## src/rtl/cam_pkg.sv

```systemverilog
// rtl/cam_pkg.sv - shared state encoding, frame defaults and pixel conversion for the camera write path
package cam_pkg;

  localparam int SCREEN_WIDTH  = 176;
  localparam int SCREEN_HEIGHT = 144;

  typedef enum logic [1:0] {
    ST_IDLE       = 2'd0,
    ST_WAIT_FRAME = 2'd1,
    ST_ACTIVE     = 2'd2
  } cam_state_e;

  // High byte arrives first: R[4:0] G[5:3] | G[2:0] B[4:0]; keep R[4:2], G[5:3], B[4:3].
  function automatic logic [7:0] rgb565_to_rgb332(input logic [7:0] hi, input logic [7:0] lo);
    logic unused_bits;
    unused_bits = ^{hi[4:3], lo[7:5], lo[2:0]};
    return {hi[7:5], hi[2:0], lo[4:3]};
  endfunction

endpackage

```

## src/rtl/cam_input_sync.sv

```systemverilog
// rtl/cam_input_sync.sv - aligned 2-flop synchronizer and edge detect for the camera pins
module cam_input_sync (
  input  logic       clk_i,
  input  logic       rst_ni,
  input  logic       pclk_i,
  input  logic       href_i,
  input  logic       vsync_i,
  input  logic [7:0] data_i,
  output logic       pclk_rise_o,
  output logic       href_o,
  output logic       href_fall_o,
  output logic       vsync_rise_o,
  output logic       vsync_fall_o,
  output logic [7:0] data_o
);

  localparam int P_PCLK  = 8;
  localparam int P_HREF  = 9;
  localparam int P_VSYNC = 10;

  logic [10:0] sync1_q, sync2_q;
  logic [2:0]  hist_q;
  logic        pclk_rise_q, href_q, href_fall_q, vsync_rise_q, vsync_fall_q;
  logic [7:0]  data_q;

  // Edge flags and data are registered together so the byte always pairs with its strobe.
  always_ff @(posedge clk_i or negedge rst_ni) begin
    if (!rst_ni) begin
      sync1_q      <= '0;
      sync2_q      <= '0;
      hist_q       <= '0;
      pclk_rise_q  <= 1'b0;
      href_q       <= 1'b0;
      href_fall_q  <= 1'b0;
      vsync_rise_q <= 1'b0;
      vsync_fall_q <= 1'b0;
      data_q       <= '0;
    end else begin
      sync1_q      <= {vsync_i, href_i, pclk_i, data_i};
      sync2_q      <= sync1_q;
      hist_q       <= sync2_q[P_VSYNC:P_PCLK];
      pclk_rise_q  <= sync2_q[P_PCLK] & ~hist_q[0];
      href_q       <= sync2_q[P_HREF];
      href_fall_q  <= ~sync2_q[P_HREF] & hist_q[1];
      vsync_rise_q <= sync2_q[P_VSYNC] & ~hist_q[2];
      vsync_fall_q <= ~sync2_q[P_VSYNC] & hist_q[2];
      data_q       <= sync2_q[7:0];
    end
  end

  assign pclk_rise_o  = pclk_rise_q;
  assign href_o       = href_q;
  assign href_fall_o  = href_fall_q;
  assign vsync_rise_o = vsync_rise_q;
  assign vsync_fall_o = vsync_fall_q;
  assign data_o       = data_q;

endmodule

```

## src/rtl/cam_frame_writer.sv

```systemverilog
// rtl/cam_frame_writer.sv - captures RGB565 camera frames and writes RGB332 pixels row-major into the frame buffer
module cam_frame_writer
  import cam_pkg::*;
#(
  parameter int WIDTH  = SCREEN_WIDTH,
  parameter int HEIGHT = SCREEN_HEIGHT,
  parameter int ADDR_W = 15
) (
  input  logic              CLK,
  input  logic              RESET_N,
  input  logic              CAPTURE_EN,
  input  logic              CAM_PCLK,
  input  logic              CAM_HREF,
  input  logic              CAM_VSYNC,
  input  logic [7:0]        CAM_DATA,
  output logic              W_EN,
  output logic [ADDR_W-1:0] W_ADDR,
  output logic [7:0]        W_DATA,
  output logic              FRAME_DONE,
  output logic              FRAME_ERR,
  output logic              BUSY
);

  localparam int XW = $clog2(WIDTH + 1);
  localparam int YW = $clog2(HEIGHT + 1);
  localparam logic [XW-1:0]     X_END    = XW'(WIDTH);
  localparam logic [YW-1:0]     Y_END    = YW'(HEIGHT);
  localparam logic [ADDR_W-1:0] ROW_STEP = ADDR_W'(WIDTH);

  logic       pclk_rise, href_lvl, href_fall, vsync_rise, vsync_fall;
  logic [7:0] cam_data;

  cam_input_sync u_sync (
    .clk_i        (CLK),
    .rst_ni       (RESET_N),
    .pclk_i       (CAM_PCLK),
    .href_i       (CAM_HREF),
    .vsync_i      (CAM_VSYNC),
    .data_i       (CAM_DATA),
    .pclk_rise_o  (pclk_rise),
    .href_o       (href_lvl),
    .href_fall_o  (href_fall),
    .vsync_rise_o (vsync_rise),
    .vsync_fall_o (vsync_fall),
    .data_o       (cam_data)
  );

  cam_state_e        state_q, state_d;
  logic [XW-1:0]     x_q, x_d;
  logic [YW-1:0]     y_q, y_d;
  logic [ADDR_W-1:0] row_base_q, row_base_d;
  logic              phase_q, phase_d;
  logic [7:0]        hi_q, hi_d;
  logic              ovf_q, ovf_d;
  logic              err_seen_q, err_seen_d;
  logic              w_en_q, w_en_d;
  logic [ADDR_W-1:0] w_addr_q, w_addr_d;
  logic [7:0]        w_data_q, w_data_d;
  logic              done_q, done_d;
  logic              err_q, err_d;
  logic              line_bad;

  // Same-cycle events are applied in order byte -> href_fall -> vsync_rise, each seeing the previous result.
  always_comb begin
    state_d    = state_q;
    x_d        = x_q;
    y_d        = y_q;
    row_base_d = row_base_q;
    phase_d    = phase_q;
    hi_d       = hi_q;
    ovf_d      = ovf_q;
    err_seen_d = err_seen_q;
    w_en_d     = 1'b0;
    w_addr_d   = w_addr_q;
    w_data_d   = w_data_q;
    done_d     = 1'b0;
    err_d      = 1'b0;
    line_bad   = 1'b0;

    case (state_q)
      ST_IDLE: begin
        if (CAPTURE_EN) state_d = ST_WAIT_FRAME;
      end

      ST_WAIT_FRAME: begin
        if (!CAPTURE_EN) begin
          state_d = ST_IDLE;
        end else if (vsync_fall) begin
          state_d    = ST_ACTIVE;
          x_d        = '0;
          y_d        = '0;
          row_base_d = '0;
          phase_d    = 1'b0;
          ovf_d      = 1'b0;
          err_seen_d = 1'b0;
        end
      end

      ST_ACTIVE: begin
        if (pclk_rise && href_lvl) begin
          if (!phase_q) begin
            hi_d    = cam_data;
            phase_d = 1'b1;
          end else begin
            phase_d = 1'b0;
            if (x_q < X_END && y_q < Y_END) begin
              w_en_d   = 1'b1;
              w_addr_d = row_base_q + ADDR_W'(x_q);
              w_data_d = rgb565_to_rgb332(hi_q, cam_data);
            end
            // x stops at WIDTH; ovf remembers that the line carried more pixels than that.
            if (x_q == X_END) ovf_d = 1'b1;
            else              x_d   = x_q + 1'b1;
          end
        end

        if (href_fall) begin
          line_bad = (x_d != X_END) || phase_d || ovf_d;
          if (x_d != '0 && y_q < Y_END) begin
            y_d        = y_q + 1'b1;
            row_base_d = row_base_q + ROW_STEP;
          end
          x_d     = '0;
          phase_d = 1'b0;
          ovf_d   = 1'b0;
        end

        // At most one error pulse per frame, whichever check trips first.
        if (line_bad && !err_seen_d) begin
          err_d      = 1'b1;
          err_seen_d = 1'b1;
        end

        if (vsync_rise) begin
          if (y_d == Y_END && !err_seen_d) begin
            done_d = 1'b1;
          end else if (!err_seen_d) begin
            err_d      = 1'b1;
            err_seen_d = 1'b1;
          end
          state_d = CAPTURE_EN ? ST_WAIT_FRAME : ST_IDLE;
        end
      end

      default: state_d = ST_IDLE;
    endcase
  end

  always_ff @(posedge CLK or negedge RESET_N) begin
    if (!RESET_N) begin
      state_q    <= ST_IDLE;
      x_q        <= '0;
      y_q        <= '0;
      row_base_q <= '0;
      phase_q    <= 1'b0;
      hi_q       <= '0;
      ovf_q      <= 1'b0;
      err_seen_q <= 1'b0;
      w_en_q     <= 1'b0;
      w_addr_q   <= '0;
      w_data_q   <= '0;
      done_q     <= 1'b0;
      err_q      <= 1'b0;
    end else begin
      state_q    <= state_d;
      x_q        <= x_d;
      y_q        <= y_d;
      row_base_q <= row_base_d;
      phase_q    <= phase_d;
      hi_q       <= hi_d;
      ovf_q      <= ovf_d;
      err_seen_q <= err_seen_d;
      w_en_q     <= w_en_d;
      w_addr_q   <= w_addr_d;
      w_data_q   <= w_data_d;
      done_q     <= done_d;
      err_q      <= err_d;
    end
  end

  assign W_EN       = w_en_q;
  assign W_ADDR     = w_addr_q;
  assign W_DATA     = w_data_q;
  assign FRAME_DONE = done_q;
  assign FRAME_ERR  = err_q;
  assign BUSY       = (state_q != ST_IDLE);

endmodule

```

## config.mk

```make
export PLATFORM = ihp-sg13g2
export DESIGN_NAME = cam_frame_writer
export DESIGN_NICKNAME = d
export VERILOG_FILES = /design/src/rtl/cam_pkg.sv /design/src/rtl/cam_input_sync.sv /design/src/rtl/cam_frame_writer.sv
export SDC_FILE = /design/constraint.sdc
export NUM_CORES = 1
export LEC_CHECK = 0
export ABC_AREA = 1
export BUFFER_PORTS_ARGS = -buffer_cell sg13g2_buf_2
export CAP_MARGIN = 20
export CORE_ASPECT_RATIO = 0.5
export CORE_UTILIZATION = 25
export DETAILED_ROUTE_END_ITERATION = 8
export PLACE_DENSITY = 0.48
export SYNTH_ARGS = -nofsm -noshare
export SYNTH_HDL_FRONTEND = slang
export SYNTH_SLANG_ARGS = --single-unit
export TNS_END_PERCENT = 100
```

## constraint.sdc

```tcl
create_clock -name CLK -period 2.2 [get_ports CLK]
set_input_delay 0.66 -clock CLK [delete_from_list [all_inputs] [get_ports CLK]]
set_output_delay 0.66 -clock CLK [all_outputs]
set_load 0.005 [all_outputs]
```

## Word level (Yosys, flattened, before mapping)

Index checks and enable logic that the tools add are counted.

- Flip-flop bits (word level): 108
- Input port bits: 14
- Output and inout port bits: 27
- Logic and storage cells: 122

- Add/sub/neg operators: 4
- $lt $le $gt $ge: 2
- Equality and inequality tests: 12
- Multiplexer cells: 55
- Bitwise operators: 9
- Reduce and logical (&&, ||, !) cells: 18

Operators by type and width:

| operator | count |
|---|---|
| 2-to-1 mux 8 bit | 10 |
| 2-to-1 mux 15 bit | 4 |
| one-hot mux 8 bit (2 select lines) | 2 |
| 2-to-1 mux 1 bit | 30 |
| one-hot mux 15 bit (2 select lines) | 1 |
| adder 8 x 1 -> 8 bit (second input constant) | 2 |
| equality test 8 bit (second input constant) | 2 |
| < comparator 8 bit (second input constant) | 2 |
| adder 15 x 8 -> 15 bit | 1 |
| adder 15 x 8 -> 15 bit (second input constant) | 1 |
| AND reduction 3 bit | 3 |
| 2-to-1 mux 2 bit | 4 |
| != test 8 bit (second input constant) | 1 |
| nonzero test 8 bit | 1 |
| != test 2 x 1 -> 1 bit (second input constant) | 3 |
| != test 2 bit (second input constant) | 3 |
| one-hot mux 1 bit (2 select lines) | 3 |
| one-hot mux 2 bit (3 select lines) | 1 |
| logical AND 1 bit | 5 |
| NOT 1 bit | 5 |
| AND reduction 5 bit | 1 |
| AND 1 bit | 4 |
| AND reduction 4 bit | 1 |
| nonzero test 2 bit | 2 |
| other kinds (6) | 8 |

## Depth between registers and ports, before layout

Gate-level depths: netlist (run 1).

- Word-level depth: 18
- Depth in mapped cells: 20
- Gate-level depth less buffers: 20

## Cells and area by module

Synthesis (run 1) repeated with hierarchy kept, for this count alone.

- Cells, all modules: 418
- Area, all modules: 7678.5 um^2

By module, submodules not included:

| module | instances | cells an instance | area each (um^2) | sequential area each (um^2) |
|---|---|---|---|---|
| cam_frame_writer | 1 | 373 | 5793.3 | 3135.3 |
| cam_input_sync | 1 | 45 | 1885.2 | 1812.6 |

## Least setup slack after synthesis (run 1)

OpenSTA, ideal clock, no wires.

- Path type: reg2reg
- Start point: register u_sync.hist_q[1] (netlist name)
- End point: register err_seen_q
- Library setup time: 0.120 ns
- Data arrival time: 1.726 ns
- Required time: 2.080 ns
- Slack: 0.354 ns
- Stages on the path, launching flop included: 19
- Buffers on the path: 0
- Period minus slack after synthesis: 1.846 ns
- Cells stage by stage: dfrbpq_1 nand2_2 nor2b_2 nand3_1 nor3_2 nand3_1 a21oi_1 nor2b_1 nor2_2 nor2_1 nor2_1 nor2_1 nand2_1 nor2_1 nand2_1 nor2_1 nand3_1 nand3_1 nand2_1

RTL lines:

| what | line | RTL |
|---|---|---|
| end signal: assignment | cam_frame_writer.sv:172 | `err_seen_q <= err_seen_d;` |
| end: declaration | cam_frame_writer.sv:55 | `logic err_seen_q, err_seen_d;` |

==> qor.yml, run 1 <==
status: "finished, violations left"
violations: "max-fanout violations"
layout_common_cells: "dfrbpq_1, nand2_1, inv_1"
n_fill_cell: 1973
slew_viol_final: 0
grt_util_metal2: 0.09226
clock_path_buffers: 2
powerDensity_nw_per_um2: 576.0
nets: 520
seqCellArea_sq_um: 4948
htree_levels: 4
grt.overflow.total: 0
worstPathArrival_ns: 2.17
synth_comb_area_leader: "simple AND/OR/NAND/NOR gates"
period_needed_ns: 1.991
timing.rr.start: "u_sync.hist_q[1]"
rows: 32
gp_congestion: 0.4539
die_w_um: 282.1
grtUsagemetal3: 0.06289
timing.max_cap.violations: 0
use_metal4: 0
drv_fanout: 1
startpoint_type: "flip-flop"
root_buffer: "buf_8"
grt_first_pass_wirelength_mm: 19.65
holdCritPathClass: "flip-flop to flip-flop"
worst_ir_drop_vdd_mv: 6.568
port_buffers: 40
synth_warnings: 1
clock_sinks: 101
metal4_length_um: 221
antennaDiodeCount: 0
synth_top_cell_by_area: "dfrbpq_1"
max_freq_ghz: 0.5023
num_vias: 2938
synth_xor_area_frac: 0.03234
grt_max_degree: 17
crit_type: "flip-flop to flip-flop"
required_ns: 2.38
grt_antenna_before_repair: 0
die-area_sq_um: 44710
synthDistinctLibCells: 26
multiInputGateArea_sq_um: 2364
fin_skew_ns: 0.002929
ant_nets: 0
drt_iter0_markers: 131
synth_area_leaders: "dfrbpq_1, nand2_1, o21ai_1"
hold_start: "u_sync.sync2_q[1]"
combPwrFrac: 0.119
syn2layout_area_growth_pct: 19.38
final_util: 0.3052
syn_nets: 424
muxShareOfSynthArea: 0.02854
grt_pass1_vias: 3125
ctsHoldBuffers: 0
whs_ns: 0.1921
core_area_sq_um: 29840
reg2reg_slack_ns: 0.21
routed-wl-metal3_mm: 5.455
final_common_cell: "dfrbpq_1"
drc: 0
worstMarginPinSlew_ns: 0.3332
p_int_uw: 4199
finalHoldViolations: 0
synth_compound_area_frac: 0.06849
fin_crit_sh: 0.9050
p_sw_uw: 1045
synth_area_sq_um: 7630
fin_cells: 515
synthCells: 410
crit_start: "u_sync.hist_q[1]"
cp_max_fo: 5
total_power_uw: 5246
drive_gt1_frac: 0.1476
power_frac_seq: 0.565
initial_core_util: 0.2557
wirelength_metal2_mm: 6.582
gr-usage-all-layers: 0.03803
ys.flop_type: "dfrbpq_1"
syn_avg_cell_area_sq_um: 18.61
tritoncts: "built"
placed_cells: 479
wl_per_cell_um: 23.80
grt_most_used_layer: "Metal2"
end_kind: "flip-flop"
swShare: 0.1992
die_h_um: 158.5
clockPowerShare: 0.316
path_clk_slew_ns: 0.03
slew_headroom: 0.8671
taps: 0
viasPerCell: 5.705
cts_inserted_buffers: 17
setup_tns_ns: 0
synthSimpleGateAreaFrac: 0.1776
synth_top_area_frac: 0.6485
pin_count: 41
drtPass1Iterations: 4
leakage_uw: 1.344
worstSkewPairLatency_ns: 0.30
setup_viol: 0
ys_ff_latch: 101
drt-total-wl_mm: 12.26
dp_hpwl_mm: 9.095
seq_area_frac_synth: 0.6485
power groups by stage:
stage,Clock (uW),Sequential [uW],Combinational (uW)
floorplan,0,2960,429
global placement,0,2980,618
detailed placement,0,2980,618
CTS,1700,2960,623
global route,1770,2990,718
finish,1660,2960,627
repair_timing:
| action | 4_1_cts | 5_1_grt |
|---|---|---|
| setup buffers | 0 | 8 |
| resized for setup | 0 | 4 |
| setup endpoints to repair | 0 | 7 |
state kept, by name, summed over array words and instances (netlist names), 2 cells and up:
signal,count
u_sync.sync2_q,11
u_sync.hist_q,3
W_DATA,8
y_q,8
x_q,8
u_sync.sync1_q,11
row_base_q,11
u_sync.data_o,8
W_ADDR,15
hi_q,6
state_q,2
final timing paths:
kind,cells past startpoint,end
setup / recovery,21,err_seen_q
hold / removal,0,u_sync.data_o[1]
setup reg to reg,21,err_seen_q
hold reg to reg,0,u_sync.data_o[1]
max in group asynchronous,4,u_sync.sync2_q[1]
min in group asynchronous,1,y_q[5]
cell type report:
class / instances / area share
inverter: 54 / 0.03227
multi-input combinational: 249 / 0.2596
timing repair buffer: 83 / 0.07610
sequential: 101 / 0.5432
clock buffer: 17 / 0.08227
clock inverter: 11 / 0.006574
worst max-delay path: stages (launching register included):
cell,delay (ns)
dfrbpq_1,0.20
nand2_2,0.07
nor2b_2,0.10
buf_1,0.09
inv_1,0.05
nor2_1,0.07
nand2_1,0.08
nand2_1,0.08
nand3_1,0.12
a21oi_1,0.15
nor2b_1,0.17
nor2_2,0.06
nor2_1,0.06
nor2_1,0.05
nor2_1,0.06
nand2_1,0.06
nor2_1,0.06
nand2_1,0.05
nor2_1,0.06
nand3_1,0.13
nand3_1,0.06
nand2_1,0.04
synth_stat cells, drive strengths merged (4+ instances only):
master / number
inv: 54
xnor2: 15
nand2: 71
a21oi: 17
nor2: 41
dfrbpq: 101
nand2b: 4
o21ai: 37
nor3: 11
mux2: 12
nor2b: 8
nand4: 6
buf: 6
nand3: 19
cells by family after synthesis:
family,after synthesis
simple gates,164
flops,101
buf+inv,60
compound gates,56
xor+xnor,17
mux,12
layer usage:
metal	vias up	part of all wire
Metal3	48	0.44
Metal2	1278	0.54
Metal4	0	0.018
Metal1	1612	-
Metal5	-	0
metrics by stage:
step	cell area (sq um)	setup slack [ns]
after floorplan	7630	0.3540
after global placement	8205	0.1437
after detailed placement	8205	0.1621
after CTS	9014	0.1544
after global routing	9108	-0.02030
final	9108	0.2090
Note: power is estimated with default switching activity, not from simulation.
==> run 2, diff against run 1 <==
--- a/config.mk
+++ b/config.mk
@@ -6,12 +6,13 @@
 export NUM_CORES = 1
 export LEC_CHECK = 0
 export ABC_AREA = 1
-export BUFFER_PORTS_ARGS = -buffer_cell sg13g2_buf_2
 export CAP_MARGIN = 20
 export CORE_ASPECT_RATIO = 0.5
 export CORE_UTILIZATION = 25
+export CTS_CLUSTER_DIAMETER = 60
 export DETAILED_ROUTE_END_ITERATION = 8
-export PLACE_DENSITY = 0.48
+export DONT_BUFFER_PORTS = 1
+export PLACE_DENSITY = 0.46
 export SYNTH_ARGS = -nofsm -noshare
 export SYNTH_HDL_FRONTEND = slang
 export SYNTH_SLANG_ARGS = --single-unit
==> run 2 against run 1 <==
  * Core utilization is 1.7 points lower
  * Sequential power hardly changed
  * Critical path depth is 4 lower
  * Flip-flop and latch count stayed put
  * Power is 1.3% lower
  * Die area stayed put
  * The flow still finishes with violations (max-fanout violations)
  * Hold slack hardly changed
  * Clock-buffer cell count stayed put
==> qor.yml, run 2 (synthesized netlist as in run 1, its figures left out) <==
setup_tns_ns: 0
period_needed_ns: 2.006
ctsHoldBuffers: 0
cp_max_fo: 5
grt.overflow.total: 0
wl_per_cell_um: 25.56
worst_ir_drop_vdd_mv: 6.644
syn2layout_area_growth_pct: 12.72
cts_inserted_buffers: 17
n_fill_cell: 1970
drive_gt1_frac: 0.07692
nets: 460
drtPass1Iterations: 4
antennaDiodeCount: 0
slew_headroom: 0.8566
dp_hpwl_mm: 8.039
grt_max_degree: 102
root_buffer: "buf_8"
clock_sinks: 101
max_freq_ghz: 0.4985
drt_iter0_markers: 57
startpoint_type: "flip-flop"
powerDensity_nw_per_um2: 601.9
core_area_sq_um: 29840
fin_skew_ns: 0.006022
port_buffers: 0
rows: 32
grt_first_pass_wirelength_mm: 18.67
gr-usage-all-layers: 0.03627
worstPathArrival_ns: 2.18
gp_congestion: 0.4472
leakage_uw: 1.373
largest_reg_flops: 15
tritoncts: "built"
layout_common_cells: "dfrbpq_1, nand2_1, inv_1"
status: "finished, violations left"
die_w_um: 282.1
holdCritPathClass: "flip-flop to flip-flop"
final_common_cell: "dfrbpq_1"
crit_chain: "nand2_2, nor2b_2, nand3_1, nor3_2, nand3_1, buf_4, nand2_2, nand2_2, nand3_1, nand4_1, buf_4, nor3_2, nand4_1, nand2_1, nand3_1, nand3_1, nand2_1"
max_stage_delay_ns: 0.20
initial_core_util: 0.2557
required_ns: 2.37
crit_type: "flip-flop to flip-flop"
ant_nets: 0
pin_count: 41
die-area_sq_um: 44710
worstSkewPairLatency_ns: 0.30
grt_antenna_before_repair: 0
total_power_uw: 5177
cp_top_family: "simple AND/OR/NAND/NOR gates"
path_clk_slew_ns: 0.03
violations: "max-fanout violations"
fin_cells: 455
num_vias: 2691
placed_cells: 419
end_kind: "flip-flop"
htree_levels: 4
path_buf_inv: 2
slew_viol_final: 0
finalHoldViolations: 0
setup_viol: 0
fin_crit_sh: 0.9118
cp_common_cell: "nand3_1"
drv_fanout: 1
clock_path_buffers: 2
drc: 0
critPathSlowestCell: "dfrbpq_1"
taps: 0
worstMarginPinSlew_ns: 0.3597
grt_pass1_vias: 2793
timing.max_cap.violations: 0
die_h_um: 158.5
drt-total-wl_mm: 11.63
viasPerCell: 5.914
[run 2: changes by cell type in the layout (fill, tap and decap cells not counted), sizes merged]
cell / change
buf: -60
[run 2: layer usage]
metal / wire length [um] / vias to the layer above / GRT usage
Metal1: - / 1489 / -
Metal2: 6412 / 1192 / 0.08907
Metal3: 5194 / 10 / 0.05914
Metal4: 22 / 0 / 0
Metal5: 0 / - / 0
[run 2: final timing paths]
path                                         from  slack (ns)  cells past startpoint               end
worst max register to register   u_sync.hist_q[1]        0.19                     17        err_seen_q
worst max-delay path             u_sync.hist_q[1]        0.19                     17        err_seen_q
max in group asynchronous                 RESET_N        1.67                      0            x_q[5]
min in group asynchronous                 RESET_N        0.47                      0              W_EN
worst min register to register  u_sync.sync2_q[2]        0.19                      0  u_sync.data_o[2]
worst min-delay path            u_sync.sync2_q[2]        0.19                      0  u_sync.data_o[2]
[run 2: repair_timing]
| item | in CTS | in global routing |
|---|---|---|
| setup buffers | 0 | 8 |
| setup endpoints to repair | 0 | 5 |
| gates resized for setup | 0 | 4 |
[run 2: per-stage QoR]
stage,instance area [sq um],setup WS (ns),util,hold WS (ns)
final,8600,0.1941,0.2882,0.1922
after CTS,8504,0.1107,0.2850,0.1859
after floorplan,7630,0.3540,-,0.1836
after detailed placement,7695,0.1260,0.2578,0.1842
after global placement,7695,0.1985,0.2578,0.1841
after global routing,8600,-0.006680,0.2882,0.1954
[run 2: layout make-up]
type	count	area, sq um	area share
Clock buffer	17	749.3	0.08713
Clock inverter	11	59.88	0.006962
Inverter	54	293.9	0.03418
Multi-Input combinational cell	249	2366	0.2751
Sequential cell	101	4948	0.5753
Timing Repair Buffer	23	183.3	0.02131
[run 2: where the power goes]
group / internal, uW / switching [uW] / total [uW]
logic: 235 / 312 / 547
clock network: 1100 / 552 / 1660
registers: 2840 / 136 / 2970
==> run 3, diff against run 2 <==
==> constraint.sdc (replaced) <==
create_clock -name CLK -period 2.3 [get_ports CLK]
set_input_delay 0.69 -clock CLK [delete_from_list [all_inputs] [get_ports CLK]]
set_output_delay 0.69 -clock CLK [all_outputs]
set_load 0.005 [all_outputs]
==> run 3 against run 2 <==
  * Register-to-register slack improved by 0.07 ns
  * Flip-flop and latch count unchanged
  * Clock skew down 0.0023 ns
  * The flow still finishes with violations (max-fanout violations)
  * Via count is essentially flat
  * Critical path type unchanged
  * Clock-buffer cell count stayed put
  * Combinational power shrank 7.7%
==> qor.yml, run 3 (synthesized netlist as in run 1, its figures left out) <==
status: "finished, violations left"
violations: "max-fanout violations"
ctsHoldBuffers: 0
placed_cells: 415
fin_cells: 453
wirelength_metal2_mm: 6.538
initial_core_util: 0.2557
largest_reg_flops: 15
crit_type: "flip-flop to flip-flop"
setup_viol: 0
core_area_sq_um: 29840
die_h_um: 158.5
cts_inserted_buffers: 17
rows: 32
timing.max_cap.violations: 0
startpoint_type: "flip-flop"
grt_util_metal2: 0.09207
holdCritPathClass: "flip-flop to flip-flop"
fin_skew_ns: 0.003674
htree_levels: 4
max_freq_ghz: 0.4923
metal4_length_um: 120
final_common_cell: "dfrbpq_1"
die_w_um: 282.1
worstSkewPairLatency_ns: 0.30
ant_nets: 0
routed-wl-metal3_mm: 5.121
worst_ir_drop_vdd_mv: 4.593
setup_tns_ns: 0
r2r-end: "err_seen_q"
use_metal4: 0
root_buffer: "buf_8"
required_ns: 2.48
grt_most_used_layer: "Metal2"
gp_congestion: 0.4490
end_kind: "flip-flop"
rsz0062_at_grt: "false"
drv_fanout: 1
taps: 0
die-area_sq_um: 44710
grt.overflow.total: 0
crit_start: "x_q[1]"
drt-total-wl_mm: 11.78
clock_sinks: 101
pin_count: 41
antennaDiodeCount: 0
fin_crit_sh: 0.8832
path_clk_slew_ns: 0.03
gr-usage-all-layers: 0.03733
worstPathArrival_ns: 2.21
grt_max_degree: 102
port_buffers: 0
grt_first_pass_wirelength_mm: 19.16
drtPass1Iterations: 4
worstMarginPinSlew_ns: 0.3364
wl_per_cell_um: 26.01
drt_iter0_markers: 98
dp_hpwl_mm: 8.069
total_power_uw: 4949
grt_pass1_vias: 2858
final_util: 0.2870
syn2layout_area_growth_pct: 12.27
timing.rr.start: "x_q[1]"
slew_viol_final: 0
clock_path_buffers: 2
num_vias: 2689
leakage_uw: 1.376
finalHoldViolations: 0
ff2ff_path_depth: 18
grt_antenna_before_repair: 0
drc: 0
powerDensity_nw_per_um2: 577.8
grtUsagemetal3: 0.06057
hold_start: "u_sync.sync1_q[4]"
slew_headroom: 0.8658
drive_gt1_frac: 0.07064
reg2reg_slack_ns: 0.27
layout_common_cells: "dfrbpq_1, nand2_1, inv_1"
period_needed_ns: 2.031
hold_path_depth: 0
viasPerCell: 5.936
tritoncts: "built"
nets: 458
cp_max_fo: 4
hold_path_end: "u_sync.sync2_q[4]"
==> run 3: changes by cell type in the layout (fill, tap and decap cells not counted) <==
cell,before,now
nor2b_2,2,1
nand2_1,67,68
nor2b_1,6,7
buf_4,2,0
buf_2,1,2
nand2_2,4,3
buf_1,20,19
==> run 3: power by group <==
part / internal (uW) / switching (uW) / total, uW
clock: 1060 / 537 / 1590
sequential: 2710 / 136 / 2850
combinational: 214 / 291 / 505
==> run 3: routing by layer <==
layer	share of wire	up-vias
Metal5	0	-
Metal4	0.010	0
Metal3	0.43	34
Metal2	0.55	1166
Metal1	-	1489
==> run 3: timing repair <==
item | 4_1_cts | 5_1_grt
setup endpoints to repair | 0 | 8
resized for setup | 0 | 2
setup buffers | 0 | 10
endpoints found under the hold margin | 0 | 0
==> run 3: worst max-delay path by stage <==
stage                       to  slack [ns]
floorplan           err_seen_q        0.45
global placement    err_seen_q        0.25
detailed placement  err_seen_q        0.14
CTS                 err_seen_q        0.13
global route        err_seen_q       0.001
finish              err_seen_q        0.27
==> run 3: cell type report <==
| type | instances | area, sq um |
|---|---|---|
| clock buffers | 17 | 749.3 |
| clock inverters | 11 | 59.88 |
| fillers | 1969 | 21280 |
| inverters | 54 | 293.9 |
| multi-input cells | 249 | 2359 |
| flip-flops and latches | 101 | 4948 |
| repair buffers | 21 | 156.0 |
==> run 3: stage by stage <==
stage | cell area, sq um | hold slack [ns] | setup WS, ns
6_report | 8566 | 0.1915 | 0.2687
5_1_grt | 8566 | 0.1917 | 0.001004
4_1_cts | 8475 | 0.1908 | 0.1264
3_5_place_dp | 7666 | 0.1842 | 0.1439
3_3_place_gp | 7666 | 0.1841 | 0.2466
2_1_floorplan | 7630 | 0.1836 | 0.4540
==> run 3: critical path: stages (launching register included) <==
cell and delay (ns):
dfrbpq_1 0.21, nand2_1 0.07, inv_1 0.08, nand3_1 0.17, nor3_2 0.15, nand3_1 0.21, buf_1 0.12, xnor2_1 0.07
nand3_1 0.10, nand2_1 0.09, nand3_1 0.10, nor2_1 0.07, nand2_1 0.05, nor2_1 0.06, nand2_1 0.05, nor2_1 0.06
nand3_1 0.12, nand3_1 0.06, nand2_1 0.05
